**config.mk**
```make
export PLATFORM = ihp-sg13g2
export DESIGN_NAME = slurm16_cpu_alu_flags_flat
export DESIGN_NICKNAME = d
export VERILOG_FILES = /design/src/rtl/slurm16_cpu_alu_flags_if.sv /design/src/rtl/slurm16_cpu_alu_flags.sv /design/src/flat_wrapper.sv
export SDC_FILE = /design/constraint.sdc
export NUM_CORES = 1
export LEC_CHECK = 0
export BUFFER_PORTS_ARGS = -buffer_cell sg13g2_buf_2
export CAP_MARGIN = 20
export CORE_UTILIZATION = 40
export DETAILED_ROUTE_END_ITERATION = 8
export PLACE_DENSITY = 0.59
export SYNTH_ARGS = -nofsm -noshare
export SYNTH_HDL_FRONTEND = slang
export SYNTH_SLANG_ARGS = --single-unit
```
**constraint.sdc**
```tcl
create_clock -name CLK -period 4.5 [get_ports CLK]
set_input_delay 0.45 -clock CLK [delete_from_list [all_inputs] [get_ports CLK]]
set_output_delay 0.45 -clock CLK [all_outputs]
set_load 0.05 [all_outputs]
```
**src/rtl/slurm16_cpu_alu_flags_if.sv**
```systemverilog
// rtl/slurm16_cpu_alu_flags_if.sv - operand, result and flag bundle between the pipeline and the ALU
interface slurm16_cpu_alu_flags_if;
  logic [15:0] aluA;
  logic [15:0] aluB;
  logic [4:0]  aluOp;
  logic [15:0] aluOut;
  logic        C;
  logic        Z;
  logic        S;
  logic        V;
  logic        C_in;
  logic        Z_in;
  logic        S_in;
  logic        V_in;
  logic        load_flags;

  modport master (
    output aluA, aluB, aluOp, C_in, Z_in, S_in, V_in, load_flags,
    input  aluOut, C, Z, S, V
  );

  modport slave (
    input  aluA, aluB, aluOp, C_in, Z_in, S_in, V_in, load_flags,
    output aluOut, C, Z, S, V
  );
endinterface

```
**src/rtl/slurm16_cpu_alu_flags.sv**
```systemverilog
// rtl/slurm16_cpu_alu_flags.sv - 16-bit ALU with registered result and C/Z/S/V flag file
module slurm16_cpu_alu_flags (
  input  logic                    CLK,
  input  logic                    RSTb,
  slurm16_cpu_alu_flags_if.slave  alu
);
  localparam logic [4:0] OP_MOV   = 5'd0;
  localparam logic [4:0] OP_ADD   = 5'd1;
  localparam logic [4:0] OP_ADC   = 5'd2;
  localparam logic [4:0] OP_SUB   = 5'd3;
  localparam logic [4:0] OP_SBB   = 5'd4;
  localparam logic [4:0] OP_AND   = 5'd5;
  localparam logic [4:0] OP_OR    = 5'd6;
  localparam logic [4:0] OP_XOR   = 5'd7;
  localparam logic [4:0] OP_MUL   = 5'd8;
  localparam logic [4:0] OP_UMULU = 5'd9;
  localparam logic [4:0] OP_SMULU = 5'd10;
  localparam logic [4:0] OP_CMP   = 5'd11;
  localparam logic [4:0] OP_TEST  = 5'd12;
  localparam logic [4:0] OP_BSWAP = 5'd13;
  localparam logic [4:0] OP_ASR   = 5'd14;
  localparam logic [4:0] OP_LSR   = 5'd15;
  localparam logic [4:0] OP_LSL   = 5'd16;
  localparam logic [4:0] OP_ROLC  = 5'd17;
  localparam logic [4:0] OP_RORC  = 5'd18;
  localparam logic [4:0] OP_ROL   = 5'd19;
  localparam logic [4:0] OP_ROR   = 5'd20;
  localparam logic [4:0] OP_CC    = 5'd21;
  localparam logic [4:0] OP_SC    = 5'd22;
  localparam logic [4:0] OP_CZ    = 5'd23;
  localparam logic [4:0] OP_SZ    = 5'd24;
  localparam logic [4:0] OP_CS    = 5'd25;
  localparam logic [4:0] OP_SS    = 5'd26;

  logic [15:0] a, b;
  logic [4:0]  op;
  logic        cin, bin;
  logic [16:0] sum, diff;
  logic [31:0] uprod, sprod;
  logic [15:0] r, res;
  logic        upd_zs;
  logic        n_c, n_z, n_s, n_v;

  assign a  = alu.aluA;
  assign b  = alu.aluB;
  assign op = alu.aluOp;

  // Carry chains use the flag registered on the previous edge, so ADC/SBB chain back to back.
  assign cin  = (op == OP_ADC) & alu.C;
  assign bin  = (op == OP_SBB) & alu.C;
  assign sum  = {1'b0, a} + {1'b0, b} + {16'b0, cin};
  assign diff = {1'b0, a} - {1'b0, b} - {16'b0, bin};

  assign uprod = {16'b0, a} * {16'b0, b};
  assign sprod = $signed({{16{a[15]}}, a}) * $signed({{16{b[15]}}, b});

  always_comb begin
    r      = a;
    upd_zs = 1'b0;
    n_c    = alu.C;
    n_z    = alu.Z;
    n_s    = alu.S;
    n_v    = alu.V;
    case (op)
      OP_MOV: r = b;
      OP_ADD, OP_ADC: begin
        r      = sum[15:0];
        n_c    = sum[16];
        n_v    = (a[15] == b[15]) && (sum[15] != a[15]);
        upd_zs = 1'b1;
      end
      OP_SUB, OP_SBB, OP_CMP: begin
        r      = diff[15:0];
        n_c    = diff[16];
        n_v    = (a[15] != b[15]) && (diff[15] != a[15]);
        upd_zs = 1'b1;
      end
      OP_AND, OP_TEST: begin r = a & b; upd_zs = 1'b1; end
      OP_OR:           begin r = a | b; upd_zs = 1'b1; end
      OP_XOR:          begin r = a ^ b; upd_zs = 1'b1; end
      // Low half of a product is identical for signed and unsigned operands.
      OP_MUL:          begin r = sprod[15:0];   upd_zs = 1'b1; end
      OP_UMULU:        begin r = uprod[31:16];  upd_zs = 1'b1; end
      OP_SMULU:        begin r = sprod[31:16];  upd_zs = 1'b1; end
      OP_BSWAP:        begin r = {a[7:0], a[15:8]}; upd_zs = 1'b1; end
      OP_ASR:  begin r = {a[15], a[15:1]};  n_c = a[0];  upd_zs = 1'b1; end
      OP_LSR:  begin r = {1'b0, a[15:1]};   n_c = a[0];  upd_zs = 1'b1; end
      OP_LSL:  begin r = {a[14:0], 1'b0};   n_c = a[15]; upd_zs = 1'b1; end
      OP_ROLC: begin r = {a[14:0], alu.C};  n_c = a[15]; upd_zs = 1'b1; end
      OP_RORC: begin r = {alu.C, a[15:1]};  n_c = a[0];  upd_zs = 1'b1; end
      OP_ROL:  begin r = {a[14:0], a[15]};  upd_zs = 1'b1; end
      OP_ROR:  begin r = {a[0], a[15:1]};   upd_zs = 1'b1; end
      OP_CC:   n_c = 1'b0;
      OP_SC:   n_c = 1'b1;
      OP_CZ:   n_z = 1'b0;
      OP_SZ:   n_z = 1'b1;
      OP_CS:   n_s = 1'b0;
      OP_SS:   n_s = 1'b1;
      default: r = a;
    endcase
    if (upd_zs) begin
      n_z = (r == 16'h0000);
      n_s = r[15];
    end
    // Compare and test only set flags; the result port passes A through.
    res = (op == OP_CMP || op == OP_TEST) ? a : r;
  end

  always_ff @(posedge CLK) begin
    if (RSTb) begin
      alu.aluOut <= 16'h0000;
      alu.C      <= 1'b0;
      alu.Z      <= 1'b0;
      alu.S      <= 1'b0;
      alu.V      <= 1'b0;
    end else begin
      alu.aluOut <= res;
      if (alu.load_flags) begin
        alu.C <= alu.C_in;
        alu.Z <= alu.Z_in;
        alu.S <= alu.S_in;
        alu.V <= alu.V_in;
      end else begin
        alu.C <= n_c;
        alu.Z <= n_z;
        alu.S <= n_s;
        alu.V <= n_v;
      end
    end
  end
endmodule

```
**src/flat_wrapper.sv**
```systemverilog
// flat-port wrapper written by rule: the top's interface ports become plain ports
module slurm16_cpu_alu_flags_flat 
  (CLK, RSTb, alu_aluA, alu_aluB, alu_aluOp, alu_C_in, alu_Z_in, alu_S_in, alu_V_in, alu_load_flags, alu_aluOut, alu_C, alu_Z, alu_S, alu_V);
  slurm16_cpu_alu_flags_if alu_i ();
  input  logic CLK;
  input  logic RSTb;
  input wire logic [$bits(alu_i.aluA)-1:0] alu_aluA;
  input wire logic [$bits(alu_i.aluB)-1:0] alu_aluB;
  input wire logic [$bits(alu_i.aluOp)-1:0] alu_aluOp;
  input wire logic [$bits(alu_i.C_in)-1:0] alu_C_in;
  input wire logic [$bits(alu_i.Z_in)-1:0] alu_Z_in;
  input wire logic [$bits(alu_i.S_in)-1:0] alu_S_in;
  input wire logic [$bits(alu_i.V_in)-1:0] alu_V_in;
  input wire logic [$bits(alu_i.load_flags)-1:0] alu_load_flags;
  output wire logic [$bits(alu_i.aluOut)-1:0] alu_aluOut;
  output wire logic [$bits(alu_i.C)-1:0] alu_C;
  output wire logic [$bits(alu_i.Z)-1:0] alu_Z;
  output wire logic [$bits(alu_i.S)-1:0] alu_S;
  output wire logic [$bits(alu_i.V)-1:0] alu_V;
  assign alu_i.aluA = alu_aluA;
  assign alu_i.aluB = alu_aluB;
  assign alu_i.aluOp = alu_aluOp;
  assign alu_i.C_in = alu_C_in;
  assign alu_i.Z_in = alu_Z_in;
  assign alu_i.S_in = alu_S_in;
  assign alu_i.V_in = alu_V_in;
  assign alu_i.load_flags = alu_load_flags;
  assign alu_aluOut = alu_i.aluOut;
  assign alu_C = alu_i.C;
  assign alu_Z = alu_i.Z;
  assign alu_S = alu_i.S;
  assign alu_V = alu_i.V;
  slurm16_cpu_alu_flags u_core (.CLK(CLK), .RSTb(RSTb), .alu(alu_i));
endmodule
```
---- Yosys cells after proc, flatten, opt, wreduce, memory -nomap -nowiden ----
Index checks and enable logic that the tools add are counted.
word-level totals
  register bits after elaboration ......... 20
  input port bits ......................... 44
  output and inout port bits .............. 20
  word-level logic and storage cells ...... 74
operators by class
  add/subtract/negate cells ............... 4
  multipliers ............................. 2
  equal/unequal tests ..................... 30
  multiplexer cells ....................... 13
  bitwise gates (word level) .............. 5
  reduce and logical (&&, ||, !) cells .... 15
operators with widths
  kind                                                             number
  16-bit case mux with 17 select lines                             1
  16-bit by 16-bit multiplier with 32-bit output                   2
  5-bit == test, second input constant                             11
  5-bit by 4-bit == test with 1-bit output, second input constant  8
  5-bit by 3-bit == test with 1-bit output, second input constant  4
  20-bit OR reduction                                              1
  16-bit by 16-bit adder with 17-bit output                        1
  17-bit by 1-bit adder with 17-bit output                         1
  16-bit by 16-bit subtractor with 17-bit output                   1
  17-bit by 1-bit subtractor with 17-bit output                    1
  16-bit AND                                                       1
  16-bit zero test                                                 1
  16-bit 2-to-1 mux                                                1
  16-bit bitwise OR                                                1
  16-bit XOR                                                       1
  5-bit by 2-bit == test with 1-bit output, second input constant  2
  4-bit nonzero test                                               2
  1-bit 2-to-1 mux                                                 7
  7-bit nonzero test                                               1
  1-bit case mux with 2 select lines                               3
  1-bit case mux with 6 select lines                               1
  2-bit OR reduction                                               3
  3-bit OR reduction                                               2
  5-bit by 1-bit == test with 1-bit output, second input constant  1
  other kinds (7)                                                  11

---- Logic depth before layout (Yosys ltp) ----
Gate-level depths: netlist of the first run.
  depth in word-level cells ............... 7
  depth in mapped cells ................... 40
  gate-level depth less buffers ........... 30

---- Least setup slack after synthesis of the first run ----
OpenSTA, ideal clock, no wires.
  path type ............................... input to register
  start point ............................. in alu_aluA[6]
  end point ............................... reg, netlist name u_core.alu.Z
  library setup time ...................... 0.129 ns
  data arrival time ....................... 4.588 ns
  data required time ...................... 4.371 ns
  setup slack ............................. -0.217 ns
  stages .................................. 35
  path buffers ............................ 6
  path through ............................ buf_4 > nand2_1 > o21ai_1 > and2_1 > xnor2_1 > xor2_1 > xnor2_1 > mux2_1 > buf_2 > xnor2_1 > buf_4 > mux2_1 > a22oi_1 > buf_2 > nand3_1 > buf_4 > nand3b_1 > a21o_1 > a221oi_1 > o21ai_1 > o21ai_1 > a221oi_1 > nor3_2 > nor2_2 > a221oi_1 > buf_2 > and2_1 > nor2b_2 > or2_2 > nand2_1 > mux2_1 > a221oi_1 > and4_1 > nand4_1 > o21ai_1
on the way
  longest elaborated chain between the ends .. 6
  elaborated cells between the ends (all ways) .. 13
  classes of those cells .................. 4 x add/sub; 2 x mul; 3 x mux; 3 x bitwise; 1 x reduce/logical
ends and longest elaborated chain
  element                                                                                 line                          text
  start: declaration                                                                      flat_wrapper.sv:7             input wire logic [$bits(alu_i.aluA)-1:0] alu_aluA;
  branches (longest 2 deep; another with 16-bit by 16-bit multiplier with 32-bit output)  --
  16-bit case mux with 17 select lines (*)                                                slurm16_cpu_alu_flags.sv:64   case (op)
  16-bit zero test (*)                                                                    slurm16_cpu_alu_flags.sv:102  n_z = (r == 16'h0000);
  1-bit 2-to-1 mux (*)                                                                    slurm16_cpu_alu_flags.sv:101  if (upd_zs) begin
  1-bit 2-to-1 mux (*)                                                                    slurm16_cpu_alu_flags.sv:118  if (alu.load_flags) begin
Mark *: on every way between the ends.
A chain may end at the register's enable or synchronous reset.

---- Final worst setup path of the first run ----
  start point ............................. in alu_aluA[4]
  end point ............................... reg, netlist name u_core.alu.Z
on the way
  longest elaborated chain between the ends .. 6
  elaborated cells between the ends (all ways) .. 13
  classes of those cells .................. 4 x add/sub; 2 x mul; 3 x mux; 3 x bitwise; 1 x reduce/logical
ends and longest elaborated chain
  element                                                                                 line
  branches (longest 2 deep; another with 16-bit by 16-bit multiplier with 32-bit output)  --
  16-bit case mux with 17 select lines (*)                                                slurm16_cpu_alu_flags.sv:64
  16-bit zero test (*)                                                                    slurm16_cpu_alu_flags.sv:102
  1-bit 2-to-1 mux (*)                                                                    slurm16_cpu_alu_flags.sv:101
  1-bit 2-to-1 mux (*)                                                                    slurm16_cpu_alu_flags.sv:118
Marks and branches as above.

==> results of run 1 <==
critical path, delay by kind of cell:
family	cells	cell delay, ns
AOI/OAI and AO/OA	11	1.29
xor gates and xnor gates	6	0.82
buffers and inverters	10	0.98
muxes	2	0.41
and+or+nand+nor	9	1.10
cells in the mapped netlist (all sizes together):
cell type,n
nor4,14
dfrbpq,20
nand2,627
a21o,106
or2,101
a22oi,125
nor3,82
nand3,85
buf,479
and3,27
o21ai,451
and4,13
inv,160
nor2,406
a221oi,100
and2,103
xor2,191
a21oi,325
nand3b,25
nor2b,68
tiehi,1
or4,9
nand2b,104
nand4,60
xnor2,539
or3,13
mux2,36
kinds of logic (layout without fill, tap and decap cells):
logic type | Yosys count | in the layout | share of synthesized area (%)
other | 1 | 20 | 0.0169
muxes | 36 | 36 | 1.52
AOI/OAI and AO/OA | 1107 | 1107 | 26.2
buffers and inverters | 639 | 2090 | 11.8
DFF | 20 | 20 | 2.28
xor gates and xnor gates | 730 | 730 | 24.7
and+or+nand+nor | 1737 | 1737 | 33.6
power by group:
| group | switching (W) | total, W | internal (W) |
|---|---|---|---|
| Sequential | 0.00000678 | 0.000300 | 0.000293 |
| Clock | 0.0000546 | 0.000219 | 0.000161 |
| Combinational | 0.00969 | 0.0178 | 0.00806 |
metrics by stage:
| step | hold WS, ns | cell area (um2) | total power, W | setup slack [ns] |
|---|---|---|---|---|
| floorplan | 0.514 | 43100 | 0.0105 | -0.138 |
| finish | 0.411 | 55700 | 0.0183 | -0.559 |
| global placement | 0.415 | 52700 | 0.0160 | -0.790 |
| CTS | 0.422 | 54800 | 0.0173 | -0.475 |
| detailed placement | 0.418 | 52700 | 0.0162 | -0.871 |
| global route | 0.448 | 55700 | 0.0200 | -0.949 |
cell type report:
class | instances | area [um2]
Sequential cell | 20 | 980
Fill cell | 6821 | 50700
Timing Repair Buffer | 1925 | 16000
Inverter | 160 | 876
Multi-Input combinational cell | 3610 | 37500
Tie cell | 20 | 145
Clock buffer | 5 | 227
metal layers:
layer	share of wire, %	routed length (um)	GRT usage, %
Metal3	41	52500	18.4
Metal4	9.2	11700	0.893
Metal5	0.26	331	0
Metal2	49	62600	30.3
flip-flops by register name (all words and copies together), names as in the netlist:
signal             flops
u_core.alu.aluOut     16
u_core.alu.Z           1
u_core.alu.S           1
u_core.alu.V           1
u_core.alu.C           1
repair_timing:
action | 4_1_cts | 5_1_grt
pin swaps | 118 | 203
gates resized for setup | 119 | 124
cloned | 0 | 0
setup buffers | 153 | 96
setup endpoints to repair | 13 | 20
hold buffers | 0 | 0
worst paths after layout:
path / startpoint / to / cells after the start
worst max register to register: u_core.alu.C / u_core.alu.C / 30
worst min-delay path: u_core.alu.C / u_core.alu.C / 4
worst min register to register: u_core.alu.C / u_core.alu.C / 4
worst max-delay path: alu_aluA[4] / u_core.alu.Z / 38
==> reports/metrics.yaml, run 1 <==
run_status:
  outcome: "complete, but fails checks"
  violations: "setup timing"
routing:
  via_count: 33539
  final_antenna_net_count: 0
  firstDrtPassIters: 5
  wl_per_cell_um: 22.2
  drc: 0
  vias_per_cell: 5.84
  totalWireLength_um: 127000
  initialDrtViolationCount: 2401
clocking:
  cts_tree: "done"
  clock_sinks: 20
  cts_max_level: 2
  insertion_delay_ns: 0.13
  cts_made_buffers: 5
  root_buffer: "buf_16"
  path_clk_slew_ns: 0.02
  clk_path_buf_depth: 2
pwr:
  p_leak_nw: 3390
  ir_drop_mv: 50.2
  p_per_area_nw_per_um2: 328
sta:
  setup_viol: 12
  skew_ns: 0.00179
  worst_slack_ns: -0.559
  fin_crit_sh_pct: 112
  fanout_violations: 0
  rsz0062_at_grt: "yes"
  slew_viol_final: 0
  max-slew-margin-rel_pct: 63.1
  hold_viol: 0
  worst_slew_pin_slew_ns: 0.925
  fmax_mhz: 198
  fin_crit_ns: 5.06
  tns_ns: -4.14
floorplanning:
  die_y_um: 363
  core-area_um2: 106000
  die_x_um: 363
  dieArea_um2: 132000
  pin_count: 64
  start_util_pct: 40.4
  fp-row-count: 86
  tap_cells: 0
global_routing:
  grt.total_usage_pct: 12.1
  antenna_found_initial: 0
  grt_pass1_wl_um: 195000
  grt_pass1_vias: 30945
  gr-total-overflow: 0
  grt_max_degree: 9
worst_setup_path:
  cp_max_fo: 5
  cpMostUsedCell: "o21ai_1"
  r2r_slack_ns: 0.69
  arrival_ns: 5.06
  crit_type: "in2reg"
  required_ns: 4.50
  crit_path_top_delay_cell: "mux2_1"
  slowest_delay_ns: 0.21
  worstSetupStartpointType: "input port"
  end_kind: "register"
synthesis:
  yosys.area.top_type: "xnor2_1"
  avgSynthCellArea_um2: 10.1
  synth_seq_area_share_pct: 2.28
  yosysTopAreaCellShare_pct: 18.2
  yosys_warnings: 1
  yosysUniqueCellTypes: 38
  synthCells: 4270
  yosys-top-cells-area: "xnor2_1, nand2_1, o21ai_1"
  synth_seq_cells: 20
  synth_area_um2: 42900
final_layout:
  layout_commonest_cell: "buf_1"
  layout_common_cells: "buf_1, nand2_1, xnor2_1"
  layoutNonFillerInstCount: 5740
  nNetsFinal: 5786
  area_growth_pct: 29.8
  drive_gt1_share_pct: 8.48
  antenna_cells: 0
  fin_util_pct: 52.4
placement:
  dp_hpwl_um: 108000
  io_buffer_count: 63
  gp_congestion: 0.538
  place_inst: 5551
run:
  maxCapViolCount: 0
min_path:
  hold_path_class: "reg2reg"
No activity file was read; power rests on OpenSTA's default activity.
==> run 2, diff against run 1 <==
--- a/config.mk
+++ b/config.mk
@@ -9,7 +9,6 @@
 export CAP_MARGIN = 20
 export CORE_UTILIZATION = 40
 export DETAILED_ROUTE_END_ITERATION = 8
-export PLACE_DENSITY = 0.59
 export SYNTH_ARGS = -nofsm -noshare
 export SYNTH_HDL_FRONTEND = slang
 export SYNTH_SLANG_ARGS = --single-unit
==> run 2 against run 1 <==
Effect of this change:
- the run still ends with setup timing unresolved
- core utilization decreased by 0.070 points
- clock skew down 0.00057 ns
- highest routed layer unchanged
- first-iteration DRC count rose by 2.2%
- critical path type unchanged
- cell count increased by 0.42%
- count of clock-buffer cells in the layout unchanged
- clock power barely moved
- worst setup slack gained 0.032 ns
- die area is the same
- sequential share of layout area is essentially flat
- maximum frequency grew 0.63%
- total power shrank 2.0%
==> reports/metrics.yaml, run 2 (same netlist as run 1, synthesis figures left out) <==
run_status:
  outcome: "complete, but fails checks"
  violations: "setup timing"
clocking:
  cts_tree: "done"
  root_buffer: "buf_16"
  insertion_delay_ns: 0.13
  cts_max_level: 2
  path_clk_slew_ns: 0.02
  clk_path_buf_depth: 2
  hold_buffers: 0
  cts_made_buffers: 5
  clock_sinks: 20
min_path:
  min_path_cells: 4
  hold_path_class: "reg2reg"
final_layout:
  largest_reg_flops: 16
  fin_util_pct: 52.3
  area_growth_pct: 29.6
  register_area_um2: 980
  layout_commonest_cell: "buf_1"
  nNetsFinal: 5810
  top_register: "u_core.alu.aluOut"
  fillers: 6680
  layout_common_cells: "buf_1, nand2_1, xnor2_1"
  multi_input_area_um2: 37400
  drive_gt1_share_pct: 7.82
  antenna_cells: 0
sta:
  worst_slew_pin_slew_ns: 0.883
  worst_slack_ns: -0.528
  rsz0062_at_grt: "yes"
  setup_viol: 10
  whs_ns: 0.415
  fanout_violations: 0
  fmax_mhz: 199
  fin_crit_sh_pct: 112
  fin_crit_ns: 5.03
  slew_viol_final: 0
  max-slew-margin-rel_pct: 64.8
  hold_viol: 0
  skew_ns: 0.00122
routing:
  vias_per_cell: 5.89
  via_count: 33944
  wl_metal4_um: 12900
  final_antenna_net_count: 0
  wirelength_metal2_um: 60800
  initialDrtViolationCount: 2455
  route.metal3.wl_um: 51400
  totalWireLength_um: 125000
  firstDrtPassIters: 5
  wl_per_cell_um: 21.7
  drc: 0
pwr:
  switching_share_pct: 53.4
  ir_drop_mv: 21.7
  p_sw_w: 0.00956
  clockPowerShare_pct: 1.2
  power_frac_comb_pct: 97.1
  pwr-share-seq_pct: 1.7
  p_per_area_nw_per_um2: 322
  power.internal_w: 0.00834
  p_leak_nw: 3420
worst_setup_path:
  cp.depth: 37
  required_ns: 4.51
  crit_path_top_delay_cell: "a221oi_1"
  end_kind: "register"
  cpMostUsedCell: "o21ai_1"
  reg2regPathDepth: 30
  worstSetupStartpointType: "input port"
  crit_type: "in2reg"
  cp_max_fo: 8
  arrival_ns: 5.03
  cp_top_family: "compound AO/OA/AOI/OAI gates"
  slowest_delay_ns: 0.24
  critPathBufInv: 7
global_routing:
  grt.total_usage_pct: 11.9
  grt_pass1_wl_um: 193000
  grt_pass1_vias: 30656
  gr-total-overflow: 0
  grt_max_degree: 9
  antenna_found_initial: 0
floorplanning:
  core-area_um2: 106000
  start_util_pct: 40.4
  tap_cells: 0
  pin_count: 64
  dieArea_um2: 132000
  die_x_um: 363
  die_y_um: 363
  fp-row-count: 86
placement:
  io_buffer_count: 63
  gp_congestion: 0.568
  dp_hpwl_um: 106000
  place_ws_ns: -0.616
run:
  maxCapViolCount: 0
==> run 2: cell count changes in the layout (fill, tap and decap cells not counted), moves of 8 or more <==
cell	change
a21oi_1	+11
a21oi_2	-11
buf_1	+29
nor2_1	+8
nor2_2	-8
==> run 2: power by group through the flow <==
| stage | sequential [W] | clock, W | combinational (W) |
|---|---|---|---|
| final | 0.000300 | 0.000220 | 0.0174 |
| after global routing | 0.000302 | 0.000227 | 0.0190 |
| after CTS | 0.000301 | 0.000220 | 0.0166 |
| after detailed placement | 0.000302 | 0 | 0.0159 |
| after global placement | 0.000301 | 0 | 0.0156 |
| after floorplan | 0.000363 | 0 | 0.0101 |
==> run 2: path summary, 6_finish.rpt <==
path / from / to / slack, ns
worst max-delay path: alu_aluB[6] / u_core.alu.aluOut[15] / -0.53
worst min-delay path: u_core.alu.C / u_core.alu.C / 0.42
worst max register to register: u_core.alu.C / u_core.alu.Z / 0.68
worst min register to register: u_core.alu.C / u_core.alu.C / 0.42
==> run 2: area by class of cell <==
class | instances | area share, %
multi-input cells | 3610 | 67.2
repair buffers | 1949 | 28.8
flip-flops and latches | 20 | 1.76
tie cells | 20 | 0.261
clock buffers | 5 | 0.408
inverters | 160 | 1.57
==> run 2: metrics by stage <==
stage	instance area (um2)	total power [W]	setup TNS, ns	cells
floorplan	43100	0.0105	-0.262	4289
global placement	53100	0.0159	-3.57	5597
detailed placement	53100	0.0162	-4.75	5597
CTS	55000	0.0172	-1.33	5725
global route	55700	0.0196	-6.41	5764
finish	55700	0.0179	-2.93	5764
==> run 2: worst register-to-register path: cells and delay by family (launching register included) <==
| kind | cells | stage delay, ns |
|---|---|---|
| AOI/OAI and AO/OA | 14 | 1.71 |
| xor gates and xnor gates | 1 | 0.10 |
| buffers and inverters | 1 | 0.11 |
| DFF | 1 | 0.18 |
| and+or+nand+nor | 14 | 1.54 |
==> run 2: what timing repair did <==
item	in CTS	in global routing
setup endpoints to repair	12	19
setup buffers	126	59
resized for setup	98	92
pin swaps	129	150
==> run 2: routing by layer <==
metal   global-route usage (%)  share of wire [%]  vias to the layer above
Metal1                       -                  -                    17153
Metal2                    30.1                 49                    14958
Metal3                    17.8                 41                     1797
Metal4                   0.832                 10                       36
Metal5                  0.0311               0.21                        -
==> run 3, diff against run 2 <==
--- a/config.mk
+++ b/config.mk
@@ -5,6 +5,7 @@
 export SDC_FILE = /design/constraint.sdc
 export NUM_CORES = 1
 export LEC_CHECK = 0
+export ABC_AREA = 1
 export BUFFER_PORTS_ARGS = -buffer_cell sg13g2_buf_2
 export CAP_MARGIN = 20
 export CORE_UTILIZATION = 40
==> run 3 against run 2 <==
Effect of this change:
- the flow now finishes without violations
- sequential share of layout area rose by 0.67 points
- count of clock-buffer cells in the layout unchanged
- maximum frequency up 15%
- non-clock buffer count fell by 1261
- flip-flop and latch count unchanged
- register-to-register slack improved by 0.13 ns
- critical path type unchanged
- critical endpoint is now u_core.alu.Z
- highest routed layer unchanged
==> reports/metrics.yaml, run 3 <==
sta:
  worst_slack_ns: 0.120
  tns_ns: 0
  fmax_mhz: 228
  hold_viol: 0
  worst_slew_pin_slew_ns: 0.620
  fanout_violations: 0
  fin_crit_sh_pct: 97.3
  rsz0062_at_grt: "yes"
  max-slew-margin-rel_pct: 75.3
  slew_viol_final: 0
  skew_ns: 0.00204
  setup_viol: 0
  fin_crit_ns: 4.38
routing:
  wirelength_metal2_um: 43100
  wl_per_cell_um: 22.0
  wl_metal4_um: 5490
  final_antenna_net_count: 0
  firstDrtPassIters: 6
  initialDrtViolationCount: 1421
  drc: 0
  via_count: 23651
  totalWireLength_um: 91700
  vias_per_cell: 5.67
  route.metal3.wl_um: 42800
global_routing:
  grt_pass1_wl_um: 139000
  gr-total-overflow: 0
  grt.total_usage_pct: 10.3
  grt_pass1_vias: 22446
  grt_max_degree: 9
  antenna_found_initial: 0
floorplanning:
  start_util_pct: 40.5
  dieArea_um2: 111000
  fp-row-count: 78
  tap_cells: 0
  die_y_um: 333
  pin_count: 64
  core-area_um2: 87900
  die_x_um: 333
min_path:
  whs_endpoint: "u_core.alu.S"
  hold_path_class: "reg2reg"
  min_from: "u_core.alu.S"
  min_path_cells: 2
final_layout:
  antenna_cells: 0
  area_growth_pct: 13.0
  top_register: "u_core.alu.aluOut"
  largest_reg_flops: 16
  nNetsFinal: 4220
  layoutNonFillerInstCount: 4174
  fillers: 5898
  layout_commonest_cell: "nand2_1"
  drive_gt1_share_pct: 10.5
  layout_common_cells: "nand2_1, buf_1, inv_1, xnor2_1, nor2_1"
run_status:
  outcome: "finished clean"
worst_setup_path:
  slowest_delay_ns: 0.21
  crit_path_top_delay_cell: "xor2_1"
  crit_type: "in2reg"
  timing.rr.end: "u_core.alu.Z"
  end_kind: "register"
  worstSetupStartpointType: "input port"
  cp_max_fo: 8
  cp_top_family: "simple AND/OR/NAND/NOR gates"
  cpMostUsedCell: "nand2_2"
  critPathBufInv: 6
  arrival_ns: 4.40
  required_ns: 4.52
  reg2regPathDepth: 32
  r2r_slack_ns: 0.81
  reg2reg_from: "u_core.alu.C"
synthesis:
  avgSynthCellArea_um2: 9.85
  synth-main-ff-cell: "dfrbpq_1"
  yosys.area.top_type: "xnor2_1"
  yosys-top-cells-area: "xnor2_1, nand2_1, xor2_1"
  yosys_warnings: 1
  synth_area_um2: 35600
  yosysUniqueCellTypes: 36
  synth_seq_area_share_pct: 2.75
  synth_common_cells: "nand2_1, inv_1, xnor2_1"
  synth_seq_cells: 20
  yosysTopAreaCellShare_pct: 16.3
  synthCells: 3617
  synth_most_common_cell: "nand2_1"
clocking:
  root_buffer: "buf_16"
  clock_sinks: 20
  cts_max_level: 2
  clk_path_buf_depth: 2
  path_clk_slew_ns: 0.02
  insertion_delay_ns: 0.14
  cts_made_buffers: 5
  cts_tree: "done"
placement:
  place_inst: 4033
  io_buffer_count: 63
  dp_hpwl_um: 79000
  gp_congestion: 0.545
  place_ws_ns: -0.145
run:
  maxCapViolCount: 0
## run 3: changes by cell type after synthesis, moves of 77 or more
cell / change
buf_1: -312
o21ai_1: -283
inv_1: +246
xnor2_1: -139
nand2_2: +114
or2_1: -86
xor2_1: +86
a22oi_1: -81
a221oi_1: -77
## run 3: how the worst max path moves through the flow
stage | start | slack, ns | depth (start not counted) | to
floorplan | alu_aluA[2] | 0.58 | 44 | u_core.alu.Z
global placement | alu_aluB[8] | -0.06 | 39 | u_core.alu.Z
detailed placement | alu_aluB[8] | -0.14 | 39 | u_core.alu.Z
CTS | alu_aluB[9] | 0.01 | 38 | u_core.alu.Z
global route | alu_aluA[3] | -0.23 | 41 | u_core.alu.Z
finish | alu_aluB[6] | 0.12 | 40 | u_core.alu.Z
## run 3: cells by family (layout without fill, tap and decap cells)
family / after synthesis / in the layout / share of synthesized area (%)
compound gates: 614 / 614 / 17.2
xor+xnor: 677 / 677 / 27.6
flops: 20 / 20 / 2.75
buf+inv: 572 / 1110 / 12.6
simple gates: 1733 / 1733 / 39.9
other cells: 1 / 20 / 0.0204
## run 3: layout make-up
type / count / area (um2) / area share [%]
clock buffer: 5 / 227 / 0.563
inverter: 417 / 2310 / 5.74
multi-input combinational: 3024 / 30600 / 76.0
timing repair buffer: 688 / 6010 / 14.9
sequential: 20 / 980 / 2.43
tie: 20 / 145 / 0.361
## run 3: what timing repair did
item | 4_1_cts | 5_1_grt
endpoints found under the setup margin | 1 | 10
setup buffers | 0 | 137
pin swaps | 1 | 222
hold buffers | 0 | 0
resized for setup | 1 | 174
gates cloned | 0 | 0
endpoints found under the hold margin | 0 | 0
## run 3: worst register-to-register path: cells and delay by family (launching register included)
kind | cells | stage delay (ns)
AOI/OAI and AO/OA | 9 | 1.15
and+or+nand+nor | 17 | 1.61
buffers and inverters | 4 | 0.27
xor gates and xnor gates | 2 | 0.31
DFF | 1 | 0.26
## run 3: through the flow
stage / instance area (um2) / utilization, % / hold slack [ns]
after floorplan: 35800 / - / 0.426
after global routing: 40300 / 45.8 / 0.319
after detailed placement: 38100 / 43.3 / 0.297
after global placement: 38100 / 43.3 / 0.294
after CTS: 38300 / 43.6 / 0.303
final: 40300 / 45.8 / 0.302
## run 3: per-layer routing
metal	up-vias	part of all wire, %	GRT usage (%)
Metal2	10481	47	23.2
Metal1	12414	-	-
Metal5	-	0.25	0
Metal4	29	6.0	0.335
Metal3	727	47	18.1
Power of run 3 is left out: the tool's default activity adds up to more than one toggle a clock period on the data nets, which glitch-free logic cannot reach.
